===== config.mk =====
export PLATFORM = asap7
export DESIGN_NAME = multi_hand_datapath
export DESIGN_NICKNAME = d
export VERILOG_FILES = /design/src/rtl/multi_hand_datapath.sv
export SDC_FILE = /design/constraint.sdc
export NUM_CORES = 1
export LEC_CHECK = 0
export BUFFER_PORTS_ARGS = -buffer_cell BUFx2_ASAP7_75t_R
export CAP_MARGIN = 20
export CELL_PAD_IN_SITES_DETAIL_PLACEMENT = 0
export CELL_PAD_IN_SITES_GLOBAL_PLACEMENT = 1
export CORE_ASPECT_RATIO = 1.25
export CORE_MARGIN = 3
export CORE_UTILIZATION = 47
export CORNER = BC
export CTS_CLUSTER_SIZE = 20
export DETAILED_ROUTE_END_ITERATION = 12
export GPL_TIMING_DRIVEN = 0
export HOLD_SLACK_MARGIN = 15.0
export MAX_ROUTING_LAYER = M5
export PLACE_DENSITY = 0.95
export SLEW_MARGIN = 25
export SYNTH_ARGS = -nofsm -noshare
export SYNTH_HDL_FRONTEND = slang
export SYNTH_SLANG_ARGS = --single-unit

===== constraint.sdc =====
# times in ps, capacitances in fF
create_clock -name fast_clock -period 660 [get_ports fast_clock]
set_clock_uncertainty 15 [all_clocks]
set_input_delay 132 -clock fast_clock [delete_from_list [all_inputs] [get_ports fast_clock]]
set_output_delay 132 -clock fast_clock [all_outputs]
set_load 0.5 [all_outputs]

===== src/rtl/multi_hand_datapath.sv =====
// multi_hand_datapath: multi-hand card store with free-running rank generator, modulo scores and req/ack deal handshake
module multi_hand_datapath #(
  parameter int NUM_HANDS = 2,
  parameter int CARDS_PER_HAND = 3,
  parameter int SCORE_MOD = 10,
  localparam int HSEL_W = NUM_HANDS > 1 ? $clog2(NUM_HANDS) : 1,
  localparam int CNT_W = $clog2(CARDS_PER_HAND + 1),
  localparam int SCORE_W = $clog2(SCORE_MOD)
) (
  input  logic fast_clock,
  input  logic reset,
  input  logic deal_req,
  input  logic [HSEL_W-1:0] hand_sel,
  input  logic inject_en,
  input  logic [3:0] inject_card,
  input  logic [NUM_HANDS-1:0] clear_hand,
  output logic busy,
  output logic deal_ack,
  output logic deal_err,
  output logic [NUM_HANDS*CARDS_PER_HAND*4-1:0] cards_out,
  output logic [NUM_HANDS*CNT_W-1:0] card_count,
  output logic [NUM_HANDS*SCORE_W-1:0] scores,
  output logic [NUM_HANDS-1:0] hand_full
);
  typedef enum logic [1:0] {IDLE, LOAD, SCORE, DONE} state_t;
  localparam logic [SCORE_W:0] MOD = (SCORE_W+1)'(SCORE_MOD);
  state_t state, state_n;
  logic [3:0] gen, rank, rank_in, value;
  logic [HSEL_W-1:0] h_q;
  logic err, take, req_err;
  logic [3:0] card [NUM_HANDS][CARDS_PER_HAND];
  logic [CNT_W-1:0] count [NUM_HANDS];
  logic [SCORE_W-1:0] score [NUM_HANDS];
  logic [SCORE_W-1:0] sel_score, score_n;
  logic [SCORE_W:0] sum;
  logic [2**HSEL_W-1:0] bad;
  genvar i, s;
  // selector codes beyond NUM_HANDS are treated like a full hand so one lookup covers both errors
  for (i = 0; i < 2**HSEL_W; i++) begin : g_bad
    if (i < NUM_HANDS) begin : g_v
      assign bad[i] = hand_full[i];
    end else begin : g_x
      assign bad[i] = 1'b1;
    end
  end
  for (i = 0; i < NUM_HANDS; i++) begin : g_out
    assign card_count[i*CNT_W +: CNT_W] = count[i];
    assign scores[i*SCORE_W +: SCORE_W] = score[i];
    assign hand_full[i] = count[i] == CNT_W'(CARDS_PER_HAND);
    for (s = 0; s < CARDS_PER_HAND; s++) begin : g_slot
      assign cards_out[(i*CARDS_PER_HAND+s)*4 +: 4] = card[i][s];
    end
  end
  assign take = state == IDLE && deal_req && clear_hand == '0;
  assign rank_in = inject_en ? inject_card : gen;
  assign req_err = bad[hand_sel] || rank_in == 4'd0 || rank_in > 4'd13;
  assign busy = state != IDLE;
  assign deal_ack = state == DONE;
  assign deal_err = deal_ack && err;
  always_comb begin
    sel_score = '0;
    for (int h = 0; h < NUM_HANDS; h++)
      if (h_q == HSEL_W'(h)) sel_score = score[h];
    value = rank <= 4'd9 ? rank : 4'd0;
    sum = {1'b0, sel_score} + (SCORE_W+1)'(value);
    score_n = SCORE_W'(sum >= MOD ? sum - MOD : sum);
    state_n = state == IDLE ? (take ? (req_err ? DONE : LOAD) : IDLE) :
              state == LOAD ? SCORE : state == SCORE ? DONE : IDLE;
  end
  always_ff @(posedge fast_clock)
    if (reset) state <= IDLE;
    else state <= state_n;
  always_ff @(posedge fast_clock) begin
    if (reset) begin
      gen <= 4'd1;
      rank <= '0;
      h_q <= '0;
      err <= 1'b0;
      for (int h = 0; h < NUM_HANDS; h++) begin
        count[h] <= '0;
        score[h] <= '0;
        for (int k = 0; k < CARDS_PER_HAND; k++) card[h][k] <= '0;
      end
    end else begin
      gen <= gen == 4'd13 ? 4'd1 : gen + 4'd1;
      if (take) begin
        rank <= rank_in;
        h_q <= hand_sel;
        err <= req_err;
      end
      for (int h = 0; h < NUM_HANDS; h++) begin
        if (state == IDLE && clear_hand[h]) begin
          count[h] <= '0;
          score[h] <= '0;
          for (int k = 0; k < CARDS_PER_HAND; k++) card[h][k] <= '0;
        end
        if (state == LOAD && h_q == HSEL_W'(h)) begin
          for (int k = 0; k < CARDS_PER_HAND; k++)
            if (count[h] == CNT_W'(k)) card[h][k] <= rank;
          count[h] <= count[h] + 1'b1;
        end
        if (state == SCORE && h_q == HSEL_W'(h)) score[h] <= score_n;
      end
    end
  end
endmodule


# Word level (Yosys, flattened, before mapping)
# Memories as Yosys holds them, arrays and structs flattened.
# Cells that the tools add are included.
# totals
register_bits	12
latch_bits	0
ramBits	36
mem_bits_ro	0
out_inout_bits	41
wordCells	141
mem_count	3
# op_classes
addsub	5
mul	0
div_mod_pow	0
order_cmp	4
eq_ne	10
n_shift	0
muxes	75
bitwise	21
reduce_logical	18
# mem_list
memory	depth	width	rd	rd_ports_with_merged_regs	write_ports	line	source
card	2	12	2	0	2	31	logic [3:0] card [NUM_HANDS][CARDS_PER_HAND];
score	2	4	2	0	2	33	logic [SCORE_W-1:0] score [NUM_HANDS];
count	2	2	2	0	2	32	logic [CNT_W-1:0] count [NUM_HANDS];
# ops
operator	n
two-way mux 4 bit	20
two-way mux 1 bit	46
bitwise OR 1 bit	20
two-way mux 2 bit	9
== test 2 bit, second input constant	6
logical AND 1 bit	9
logical NOT 2 bit	4
== test 2 x 1 -> 1 bit, second input constant	3
adder 4 x 4 -> 5 bit	1
greater-or-equal comparator 5 x 4 -> 1 bit, second input constant	1
adder 2 x 1 -> 2 bit, second input constant	2
adder 4 x 1 -> 4 bit, second input constant	1
== test 4 bit, second input constant	1
greater-than comparator 4 bit, second input constant	1
less-or-equal comparator 4 bit, second input constant	1
logical NOT 4 bit	1
subtractor 4 bit, second input constant	1
logical OR 1 bit	2
less-than comparator 1 x 2 -> 1 bit, second input constant	1
nonzero test 2 bit	1
OR reduction 2 bit	1
inverter 1 bit	1

# Depth between registers and ports, before layout
# Gate-level depths: netlist of run 1.
# An unclocked memory read counts as a cell.
# depth
ltp_word	9
mapped_depth	10
depth_no_buf	9

# Worst setup path before layout of run 1
# No wires, ideal clock.
# synth_path
kind	reg2reg
start	register rank[1]
end	memory score[1][2] in the netlist's numbering
t_arrival_ps	283.1
setup_slack_ps	351.8
path_stages_with_launch	11
path_cell_list	DFFHQNx1 -> BUFx2 -> NAND2x1 -> AO21x1 -> OR2x2 -> AO221x1 -> OAI21x1 -> FAx1 -> AO21x1 -> AND2x2 -> AO222x2
# synth_rtl
item	line	source
start, declared	28	logic [3:0] gen, rank, rank_in, value;
start signal, assigned	87	rank <= rank_in;
end, declared	33	

==> PnR_summary.wiki, run 1 <==
{| class="wikitable"
! Metric !! Value
|-
| Status || finished clean
|-
| Synth area leaders || DFFHQNx1 36%, OR3x1 8.0%, OAI21x1 6.7%
|-
| TritonCTS clock tree || built
|-
| Count of input and output buffers || 49
|-
| Max H-tree Level || 2
|-
| Portion of synthesized cell area occupied by the leading cell type || 36.5%
|-
| Die Y || 16.1 um
|-
| Syn Std Cell Area || 38.4 um2
|-
| Routed wire length || 826 um
|-
| Average footprint of a synthesized cell || 0.121 um2
|-
| Effective utilization at floorplan || 49.1%
|-
| Routed length on M2 || 292 um
|-
| Count of endpoints failing setup in the final report || 0
|-
| Count of TritonRoute iterations in the first routing pass || 4
|-
| Number of global-route vias before repair || 2,663
|-
| Clock slew at reported path FFs || 32 ps
|-
| Fillers || 461
|-
| Type of the worst setup path || reg2reg
|-
| Cells after Synth || around 320
|-
| Die ar. || 227 um2
|-
| Kind of end point of the critical path || flip-flop
|-
| Fraction of power consumed by the clock network || 24.6%
|-
| HPWL reported at the end of detailed placement || 679 um
|-
| Setup slack after layout || 325 ps
|-
| Maximum clock rate || about 3000 MHz
|-
| Final worst path period need || 335 ps
|-
| Sw Pwr || 0.0639 mW
|-
| CP Launch Type || flip-flop
|-
| RSZ-0062 raised after global routing || no
|-
| Drt initial violations || 56
|-
| Post-CTS Resized || 0
|-
| Biggest area consumer among synthesized cells || DFFHQNx1
|-
| Parity-gate share of the synthesized area counting xor and xnor cells || 0.418%
|-
| Maximum fanout encountered on the critical timing path || 10
|-
| Chip Width || 14.1 um
|-
| Number of hold buffers added after CTS || 0
|-
| Hold Crit Class || reg2reg
|-
| Adder-cell area share of the yosys netlist || around 1.4%
|-
| Post-CTS setup buffers || 0
|-
| Post-route clock period utilization || 50.7%
|-
| Top flip-flop cell by instance count after synthesis || DFFHQNx1
|-
| Tightest slew margin relative to the limit || 69.7%
|-
| Simple-gate portion of the synthesized area || around 28%
|-
| Clk buf depth || 2
|-
| Worst-skew pair later-pin latency || 42 ps
|-
| First-pass GRT wire length || 1330 um
|-
| Worst Path Arrival || roughly 360 ps
|-
| Post-route setup TNS || 0 ps
|-
| Asr flop ratio synth || 0%
|-
| Total global-route track usage || 5.83%
|-
| Flip-flop and latch count after synthesis || 48
|-
| GP Congestion || 0.626
|-
| Hold Violations, Final || 0
|-
| Core area || 78.2 um2
|-
| Logic gate share of total power || between 20 and 25%
|-
| Pin count of the biggest net entering global routing || 15
|-
| Complex-gate fraction of the synthesized area || between 20% and 30%
|-
| Ant. Diodes || 0
|-
| Data required time at the worst endpoint || 687 ps
|-
| Total CTS buffers || 5
|-
| Root Buffer || BUFx2
|-
| Worst setup slack before clock tree synthesis || 325 ps
|-
| Worst voltage drop across the vdd grid || 1.05 mV
|-
| Share of the yosys chip area belonging to registers || ~36%
|-
| Rows || 36
|-
| Overall power consumption || about 0.21 mW
|-
| Overall overflow remaining after global route || 0
|-
| Static Leakage || 28.6 nW
|-
| Internal power component || 0.146 mW
|-
| Flop pwr share || 55.2%
|-
| Main combinational cell family by area after synthesis || simple AND/OR/NAND/NOR gates
|-
| Detailed-route wire length per cell || 1.86 um
|-
| Total power divided by cell area || 4700 nW/um2
|-
| Max Transition Viols Final || 0
|-
| Worst Tran Pin Value || approximately 97 ps
|-
| Count of yosys warnings during synthesis || 1
|-
| Cell variety after synth || 38
|-
| Total nets after synthesis || 329
|-
| Layout Area Growth over Synthesis || 16.3%
|-
| Nets || 385
|-
| M4 wirelength from detailed routing || about 90 um
|-
| Switching power share of the total || a little under a third
|-
| Total length of routed M3 wires || 416 um
|-
| Antenna Violating Nets Remaining || 0
|-
| Share of final-layout standard cells stronger than drive strength 1 || 31.7%
|-
| Number of violations of the max-capacitance limit || 0
|-
| Via Count || 2,801
|-
| Remaining design rule violation count || 0
|-
| Vias per std cell || between 6 and 7
|-
| Number of ports placed on the die boundary || 52
|-
| Clock Sink Count || 48
|}
[worst paths after layout]
check | startpoint | end | slack [ps] | cells after the start
worst max-delay path | rank[1] | score[1][2] | 325 | 10
worst min-delay path | card[0][4] | card[0][4] | 22 | 1
worst max register to register | rank[1] | score[1][2] | 325 | 10
worst min register to register | card[0][4] | card[0][4] | 22 | 1
[cell usage after synthesis, types with 2 or more instances]
| library cell | n |
|---|---|
| AOI21x1 | 8 |
| AO21x1 | 17 |
| NOR2x1 | 13 |
| OA211x2 | 7 |
| BUFx2 | 5 |
| AOI211x1 | 4 |
| AND3x1 | 10 |
| AND2x2 | 15 |
| FAx1 | 2 |
| BUFx6f | 2 |
| NAND2x1 | 20 |
| OR4x1 | 5 |
| INVx1 | 54 |
| OR2x2 | 8 |
| DFFHQNx1 | 48 |
| AND5x1 | 2 |
| OAI22x1 | 4 |
| AO221x1 | 4 |
| BUFx3 | 5 |
| OA21x2 | 7 |
| OAI21x1 | 22 |
| OR3x1 | 35 |
| AND4x1 | 4 |
[logic make-up (layout without fill, tap and decap cells)]
logic type,count (synthesis),count (layout)
fa+ha+maj,3,3
xor+xnor,1,1
flops,48,48
buf+inv,70,126
simple gates,117,117
compound gates,77,77
[layout make-up]
cell class | instances | area, um2 | share of cell area (%)
Sequential cell | 48 | 14.0 | 31.4
Multi-Input combinational cell | 198 | 20.6 | 46.1
Clock buffer | 6 | 0.481 | 1.08
Buffer | 13 | 1.21 | 2.71
Inverter | 57 | 2.61 | 5.85
Tap cell | 72 | 2.10 | 4.70
Clock inverter | 1 | 0.102 | 0.229
Timing Repair Buffer | 49 | 3.57 | 8.00
[stage by stage]
stage                     cells  hold WS [ps]  area (um2)  util (%)
final                       444          22.3        44.6      57.1
after global routing        444          23.8        44.6      57.1
after CTS                   444          22.5        44.6      57.1
after detailed placement    437          20.8        44.0      56.3
after global placement      437          20.5        44.0      56.3
after floorplan             316          19.6        38.4         -
[metal layers]
| metal | vias up | share of wire, % | GRT usage, % |
|---|---|---|---|
| M7 | - | 0 | - |
| M6 | 0 | 0 | - |
| M5 | 0 | 3.1 | 1.03 |
| M4 | 37 | 11 | 2.58 |
| M3 | 102 | 50 | 9.46 |
| M2 | 1496 | 35 | 8.61 |
| M1 | 1166 | - | - |
[registers in the layout, indices dropped and copies added (netlist names)]
signal and cells:
h_q 1, count 4, rank 4, err 1
card 24, state 2, gen 4, score 8
[cells in the final DEF (no fill, tap or decap), drive strengths merged]
master | synthesis | routed
AND2 | 16 | 16
AND3 | 10 | 10
AND4 | 5 | 5
AND5 | 3 | 3
AO21 | 17 | 17
AO211 | 1 | 1
AO221 | 4 | 4
AO222 | 1 | 1
AO32 | 1 | 1
AOI21 | 8 | 8
AOI211 | 4 | 4
AOI22 | 1 | 1
BUF | 13 | 68
DFFHQN | 48 | 48
FA | 2 | 2
INV | 57 | 58
MAJ | 1 | 1
NAND2 | 21 | 21
NOR2 | 13 | 13
OA21 | 7 | 7
OA211 | 7 | 7
OAI21 | 22 | 22
OAI22 | 4 | 4
OR2 | 9 | 9
OR3 | 35 | 35
OR4 | 5 | 5
XNOR2 | 1 | 1
[power by group through the flow]
stage	logic (mW)	registers (mW)	clock network (mW)
3_5_place_dp	0.0423	0.120	0
6_report	0.0424	0.116	0.0516
4_1_cts	0.0424	0.116	0.0525
3_3_place_gp	0.0420	0.120	0
5_1_grt	0.0446	0.116	0.0552
2_1_floorplan	0.0356	0.120	0
[critical path: stages, from the launching register on]
cell and delay (ps):
DFFHQNx1 40, BUFx2 29, NAND2x1 13, AO21x1 23, OR2x2 22, AO221x1 23
OAI21x1 12, FAx1 78, AO21x1 32, AND2x2 15, AO222x2 30
No activity file was read; power rests on OpenSTA's default activity.
==> run 2, diff against run 1 <==
--- a/config.mk
+++ b/config.mk
@@ -5,20 +5,21 @@
 export SDC_FILE = /design/constraint.sdc
 export NUM_CORES = 1
 export LEC_CHECK = 0
+export ABC_AREA = 1
 export BUFFER_PORTS_ARGS = -buffer_cell BUFx2_ASAP7_75t_R
 export CAP_MARGIN = 20
 export CELL_PAD_IN_SITES_DETAIL_PLACEMENT = 0
 export CELL_PAD_IN_SITES_GLOBAL_PLACEMENT = 1
 export CORE_ASPECT_RATIO = 1.25
 export CORE_MARGIN = 3
-export CORE_UTILIZATION = 47
+export CORE_UTILIZATION = 43
 export CORNER = BC
 export CTS_CLUSTER_SIZE = 20
 export DETAILED_ROUTE_END_ITERATION = 12
 export GPL_TIMING_DRIVEN = 0
 export HOLD_SLACK_MARGIN = 15.0
 export MAX_ROUTING_LAYER = M5
-export PLACE_DENSITY = 0.95
+export PLACE_DENSITY = 0.91
 export SLEW_MARGIN = 25
 export SYNTH_ARGS = -nofsm -noshare
 export SYNTH_HDL_FRONTEND = slang
==> constraint.sdc (replaced) <==
# times in ps, capacitances in fF
create_clock -name fast_clock -period 345 [get_ports fast_clock]
set_clock_uncertainty 15 [all_clocks]
set_input_delay 69 -clock fast_clock [delete_from_list [all_inputs] [get_ports fast_clock]]
set_output_delay 69 -clock fast_clock [all_outputs]
set_load 0.5 [all_outputs]
==> PnR_summary.wiki, run 2 <==
{| class="wikitable"
! Metric !! Value
|-
| Status || finished clean
|-
| Ant. Diodes || 0 (unchanged)
|-
| Commonest cells in the netlist || 56 x INVx1, 48 x DFFHQNx1, 25 x NAND2x1, 21 x AOI21x1, 19 x NOR2x1
|-
| Number of violations of the max-capacitance limit || 0 (unchanged)
|-
| Antenna Violating Nets Remaining || 0 (unchanged)
|-
| Most common cell in the netlist || INVx1
|-
| Rows || 36 (unchanged)
|-
| Remaining design rule violation count || 0 (unchanged)
|-
| CP Launch Type || flip-flop
|-
| Synth area leaders || DFFHQNx1 39%, AOI21x1 6.9%, INVx1 6.9%
|-
| GP Congestion || 0.561 (-10%)
|-
| Asr flop ratio synth || 0% (unchanged)
|-
| Regs by FF count || card x24, score x8
|-
| Length in cells of the worst reg-to-reg path || 10 (unchanged)
|-
| Routed wire length || 735 um (-11%)
|-
| Type of the worst setup path || reg2reg
|-
| Share of the yosys chip area belonging to registers || 39.4% (+2.9 points)
|-
| Setup slack after layout || 19.0 ps (-306 ps)
|-
| Count of TritonRoute iterations in the first routing pass || 3 (-1)
|-
| Total power divided by cell area || 9480 nW/um2 (+100%)
|-
| Hold Violations, Final || 0 (unchanged)
|-
| Cells after Synth || 288 (-8.9%)
|-
| Number of instances on the worst hold path || 2 (+1)
|-
| Final worst path period need || 326 ps (-8.67 ps)
|-
| Die Y || 16.2 um (+0.37%)
|-
| Total CTS buffers || 5 (unchanged)
|-
| Root Buffer || BUFx2
|-
| Hold Crit Class || in2reg
|-
| Detailed-route wire length per cell || 1.76 um (-5.3%)
|-
| Number of hold buffers added after CTS || 0 (unchanged)
|-
| Share of final-layout standard cells stronger than drive strength 1 || 31.3% (-0.42 points)
|-
| Largest Register || card
|-
| Post-route setup TNS || 0 ps (unchanged)
|-
| Clock slew at reported path FFs || 34 ps (+2 ps)
|-
| Minimum hold slack || 18.7 ps (-3.58 ps)
|-
| Number of global-route vias before repair || 2,362 (-11%)
|-
| Data required time at the worst endpoint || 362 ps (-325 ps)
|-
| TritonCTS clock tree || built
|-
| Max H-tree Level || 2 (unchanged)
|-
| Portion of synthesized cell area occupied by the leading cell type || 39.4% (+2.9 points)
|-
| Highest-count cells in the layout ignoring fill and taps || 58 x BUFx2, 56 x INVx1, 48 x DFFHQNx1
|-
| Post-route cell area || 41.8 um2 (-6.3%)
|-
| Maximum clock rate || 3070 MHz (+2.7%)
|-
| Layout Area Growth over Synthesis || 17.8%
|-
| Max Transition Viols Final || 0 (unchanged)
|-
| Total nets after synthesis || 301 (-8.5%)
|-
| Cell variety after synth || 33 (-13%)
|-
| Placed cell areas || 41.2 um2 (-6.5%)
|-
| Max reg flops || 24 (unchanged)
|-
| Top flip-flop cell by instance count after synthesis || DFFHQNx1
|-
| Number of cells in the finished layout apart from fillers || 417 (-6.1%)
|-
| Total global-route track usage || 5.12% (-0.71 points)
|-
| Pin count of the biggest net entering global routing || 17 (+2)
|-
| Syn Std Cell Area || 35.5 um2 (-7.4%)
|-
| Chip Width || 14.1 um (+0.33%)
|-
| Count of input and output buffers || 49 (unchanged)
|-
| Die ar. || 228 um2 (+0.70%)
|-
| Post-CTS Resized || 0 (unchanged)
|-
| Tightest slew margin relative to the limit || 65.1% (-4.6 points)
|-
| Final core utilization || 53.1% (-3.9 points)
|-
| Static Leakage || 26.1 nW (-8.4%)
|-
| Worst-skew pair later-pin latency || 43 ps (about the same)
|-
| HPWL reported at the end of detailed placement || 620 um (-8.6%)
|-
| Worst setup slack before clock tree synthesis || 23.6 ps (-301 ps)
|-
| Vias per std cell || 5.94 (-5.9%)
|-
| Number of ports placed on the die boundary || 52 (unchanged)
|-
| Via Count || 2,476 (-12%)
|-
| Effective utilization at floorplan || 45.1% (-4.0 points)
|-
| Count of endpoints failing setup in the final report || 0 (unchanged)
|-
| Fillers || 484 (+5.0%)
|-
| Clock Sink Count || 48 (unchanged)
|-
| Average footprint of a synthesized cell || 0.123 um2 (+1.6%)
|-
| Placed cells || 409 (-6.4%)
|-
| Most common cell after layout, fill and taps aside || BUFx2
|-
| Count of yosys warnings during synthesis || 1 (unchanged)
|-
| Kind of end point of the critical path || flip-flop
|-
| Maximum fanout encountered on the critical timing path || 5 (-5)
|-
| Overall power consumption || 0.397 mW (+89%)
|-
| Core area || 78.7 um2 (+0.67%)
|-
| First-pass GRT wire length || 1160 um (-13%)
|-
| Biggest area consumer among synthesized cells || DFFHQNx1
|-
| Clk buf depth || 2 (unchanged)
|-
| Drt initial violations || 42 (-25%)
|-
| Worst Tran Pin Value || 112 ps (+14.7 ps)
|-
| Post-CTS setup buffers || 0 (unchanged)
|-
| Worst voltage drop across the vdd grid || 2.23 mV (+110%)
|-
| RSZ-0062 raised after global routing || no
|-
| Flip-flop and latch count after synthesis || 48 (unchanged)
|-
| Worst Path Arrival || 343 ps (-18 ps)
|-
| Nets || 357 (-7.3%)
|-
| Overall overflow remaining after global route || 0 (unchanged)
|-
| Post-route clock period utilization || 94.5% (+44 points)
|}
[run 2: final timing paths]
kind | start | to | slack [ps]
setup reg to reg | rank[2] | score[0][3] | 19
setup / recovery | rank[2] | score[0][3] | 19
hold / removal | reset | state[1] | 19
hold reg to reg | rank[0] | rank[0] | 23
[run 2: cell families (layout without fill, tap and decap cells)]
logic type	after synthesis	in the layout	synth area share [%]
and+or+nand+nor	74	74	19.5
buffers and inverters	75	132	11.5
xor gates and xnor gates	2	2	0.944
DFF	48	48	39.4
AOI/OAI and AO/OA	87	87	27.5
adders and majority gates	2	2	1.15
[run 2: power by group]
| group | switching [mW] | internal, mW | total (mW) |
|---|---|---|---|
| sequential | 0.00618 | 0.217 | 0.223 |
| clock | 0.0744 | 0.0272 | 0.102 |
| combinational | 0.0426 | 0.0291 | 0.0717 |
| total | 0.123 | 0.273 | 0.397 |
[run 2: area by class of cell]
type,count,area [um2],area share (%)
Clock inverter,3,0.277,0.662
Tap cell,72,2.10,5.02
Timing Repair Buffer,49,3.57,8.54
Multi-Input combinational cell,165,17.5,41.7
Clock buffer,5,0.365,0.871
Inverter,67,3.22,7.70
Sequential cell,48,14.0,33.5
Buffer,8,0.846,2.02
[run 2: worst max-delay path, stage by stage (launching register included)]
cell	delay, ps
DFFHQNx1	57
AND2x2	22
OA21x2	18
AND2x2	15
INVx1	13
FAx1	85
INVx1	27
NAND3x1	25
AO21x1	17
NAND2x1	10
OAI21x1	10
[run 2: layer usage]
layer	global-route usage (%)	wire (um)	up-vias
M1	-	-	1038
M2	7.31	255	1301
M3	8.17	361	103
M4	2.16	84	34
M5	1.46	34	0
M6	-	0	0
M7	-	0	-
==> run 3, diff against run 2 <==
--- a/config.mk
+++ b/config.mk
@@ -14,9 +14,10 @@
 export CORE_MARGIN = 3
 export CORE_UTILIZATION = 43
 export CORNER = BC
+export CTS_BUF_LIST = BUFx8_ASAP7_75t_R BUFx16f_ASAP7_75t_R
 export CTS_CLUSTER_SIZE = 20
 export DETAILED_ROUTE_END_ITERATION = 12
-export GPL_TIMING_DRIVEN = 0
+export GPL_TIMING_DRIVEN = 1
 export HOLD_SLACK_MARGIN = 15.0
 export MAX_ROUTING_LAYER = M5
 export PLACE_DENSITY = 0.91
==> PnR_summary.wiki, run 3 (synthesis results as in run 2) <==
{| class="wikitable"
! Metric !! Value
|-
| Final core utilization || 53.2% (+0.074 points)
|-
| Die ar. || 228 um2 (unchanged)
|-
| Max reg flops || 24 (unchanged)
|-
| Count of buffer and inverter cells on the critical path || 3 (+1)
|-
| Cell at the slowest stage of the critical path || DFFHQNx1
|-
| Worst reg2reg path startpoint || h_q
|-
| Antenna Violating Nets Remaining || 0 (unchanged)
|-
| Hold Crit Class || reg2reg
|-
| Family with the most delay on the worst path || compound AO/OA/AOI/OAI gates
|-
| Worst voltage drop across the vdd grid || 3.39 mV (+52%)
|-
| Post-route setup TNS || 0 ps (unchanged)
|-
| Logic gate share of total power || 15.5% (-2.6 points)
|-
| Effective utilization at floorplan || 45.1% (unchanged)
|-
| Multi-input logic area || 17.5 um2 (unchanged)
|-
| Endpoint of the worst hold-timing path || rank[0]
|-
| Switching power share of the total || 27.3% (-3.7 points)
|-
| Cell breakdown of the critical path || NOR2x1 -> AO21x1 -> AND2x2 -> INVx1 -> OAI21x1 -> AO21x1 -> FAx1 -> INVx1 -> AOI211x1 -> INVx1 -> OAI21x1 -> OAI21x1
|-
| Clock Sink Count || 48 (unchanged)
|-
| Worst-skew pair later-pin latency || 39 ps (-4 ps)
|-
| Number of global-route vias before repair || 2,291 (-3.0%)
|-
| Detailed-route wire length per cell || 1.77 um (+0.56%)
|-
| TritonCTS clock tree || built
|-
| Layout Area Growth over Synthesis || 17.9%
|-
| Flop pwr share || 49.6% (-6.7 points)
|-
| Count of input and output buffers || 51 (+4.1%)
|-
| Highest-count cells in the layout ignoring fill and taps || 56 x INVx1, 51 x BUFx2, 48 x DFFHQNx1
|-
| Routed wire length || 732 um (-0.41%)
|-
| Number of instances on the worst hold path || 1 (-1)
|-
| Number of violations of the max-capacitance limit || 0 (unchanged)
|-
| Setup slack after layout || 46.2 ps (+27.3 ps)
|-
| Total power divided by cell area || 10,800 nW/um2 (+14%)
|-
| Share of final-layout standard cells stronger than drive strength 1 || 30.5% (-0.81 points)
|-
| Max H-tree Level || 2 (unchanged)
|-
| HPWL reported at the end of detailed placement || 613 um (-1.2%)
|-
| Tightest slew margin relative to the limit || 83.3% (+18 points)
|-
| Kind of end point of the critical path || flip-flop
|-
| Status || finished clean
|-
| First-pass GRT wire length || 1160 um (+0.35%)
|-
| Final worst path period need || 299 ps (-27.3 ps)
|-
| Largest Register || card
|-
| Die Y || 16.2 um (unchanged)
|-
| Placed cells || 405 (-0.98%)
|-
| Placed cell areas || 40.7 um2 (-1.3%)
|-
| Count of endpoints failing setup in the final report || 0 (unchanged)
|-
| Drt initial violations || 49 (+17%)
|-
| Clock slew at reported path FFs || 15 ps (-19 ps)
|-
| FF-to-FF setup slack || 46 ps (+27 ps)
|-
| Type of the worst setup path || reg2reg
|-
| Clk buf depth || 2 (unchanged)
|-
| Static Leakage || 26.0 nW (-0.52%)
|-
| Number of hold buffers added after CTS || 0 (unchanged)
|-
| Length in cells of the worst reg-to-reg path || 12 (+2)
|-
| Overall overflow remaining after global route || 0 (unchanged)
|-
| Regs by FF count || card x24, score x8
|-
| Post-CTS setup buffers || 0 (unchanged)
|-
| Total CTS buffers || 5 (unchanged)
|-
| GP Congestion || 0.556 (-0.89%)
|-
| Most common cell after layout, fill and taps aside || INVx1
|-
| Pin count of the biggest net entering global routing || 16 (-1)
|-
| Chip Width || 14.1 um (unchanged)
|-
| Internal power component || 0.329 mW (+20%)
|-
| Core area || 78.7 um2 (unchanged)
|-
| Post-route clock period utilization || 86.6% (-7.9 points)
|-
| Hold Violations, Final || 0 (unchanged)
|-
| Critical Path Source || h_q
|-
| Maximum clock rate || 3350 MHz (+9.1%)
|-
| Reg-to-reg critical path endpoint || score[0][2]
|-
| Data required time at the worst endpoint || 360 ps (-3 ps)
|-
| Count of TritonRoute iterations in the first routing pass || 4 (+1)
|-
| Nets || 353 (-1.1%)
|-
| Fraction of power consumed by the clock network || 34.9% (+9.3 points)
|-
| Post-CTS Resized || 0 (unchanged)
|-
| Worst Tran Pin Value || 53.6 ps (-58.2 ps)
|-
| Post-route cell area || 41.9 um2 (+0.14%)
|-
| Maximum fanout encountered on the critical timing path || 8 (+3)
|-
| Rows || 36 (unchanged)
|-
| Worst Path Arrival || 313 ps (-30 ps)
|-
| Sw Pwr || 0.124 mW (+0.37%)
|-
| Total global-route track usage || 5.05% (-0.066 points)
|-
| Number of cells in the finished layout apart from fillers || 413 (-0.96%)
|-
| Worst setup slack before clock tree synthesis || 44.4 ps (+20.8 ps)
|-
| Fillers || 456 (-5.8%)
|-
| CP Launch Type || flip-flop
|-
| Hold path startpoint || rank[0]
|-
| Delay of the slowest cell on the worst path || 58 ps (-26 ps)
|-
| Vias per std cell || 5.93 (about the same)
|-
| Root Buffer || BUFx8
|-
| Remaining design rule violation count || 0 (unchanged)
|-
| Max Transition Viols Final || 0 (unchanged)
|-
| Via Count || 2,451 (-1.0%)
|-
| RSZ-0062 raised after global routing || no
|-
| Ant. Diodes || 0 (unchanged)
|-
| Number of ports placed on the die boundary || 52 (unchanged)
|-
| FF/Latch Area || 14.0 um2 (unchanged)
|}
run 3: worst max-delay path by stage:
stage                        endpoint  slack [ps]  depth (start not counted)
after floorplan           score[1][3]          43                         10
after global placement    score[1][1]          50                         12
after detailed placement  score[0][1]          44                         12
after CTS                 score[0][2]          46                         12
after global routing      score[0][2]          34                         12
final                     score[0][2]          46                         12
run 3: area by class of cell:
| type | count | area share (%) |
|---|---|---|
| clock buffers | 6 | 2.51 |
| well taps | 72 | 5.01 |
| flip-flops and latches | 48 | 33.4 |
| repair buffers | 53 | 9.29 |
| multi-input cells | 165 | 41.7 |
| clock inverters | 2 | 0.418 |
| inverters | 67 | 7.69 |
run 3: through the flow:
stage / hold slack [ps] / power (mW)
2_1_floorplan: 20.1 / 0.290
3_3_place_gp: 20.9 / 0.302
3_5_place_dp: 21.3 / 0.302
4_1_cts: 21.5 / 0.455
5_1_grt: 24.0 / 0.465
6_report: 21.6 / 0.453
run 3: power groups by stage:
stage                     Combinational, mW  Sequential (mW)  Clock, mW
after floorplan                      0.0599            0.231          0
after global placement               0.0703            0.232          0
after detailed placement             0.0706            0.232          0
after CTS                            0.0708            0.225      0.159
after global routing                 0.0739            0.225      0.166
final                                0.0701            0.224      0.158
run 3: per-layer routing:
| layer | up-vias | part of all wire [%] | GRT usage (%) | wire, um |
|---|---|---|---|---|
| M1 | 1030 | - | - | - |
| M2 | 1292 | 38 | 7.94 | 275 |
| M3 | 95 | 47 | 7.65 | 346 |
| M4 | 34 | 9.7 | 1.79 | 71 |
| M5 | 0 | 5.3 | 1.51 | 39 |
| M6 | 0 | 0 | - | 0 |
| M7 | - | 0 | - | 0 |
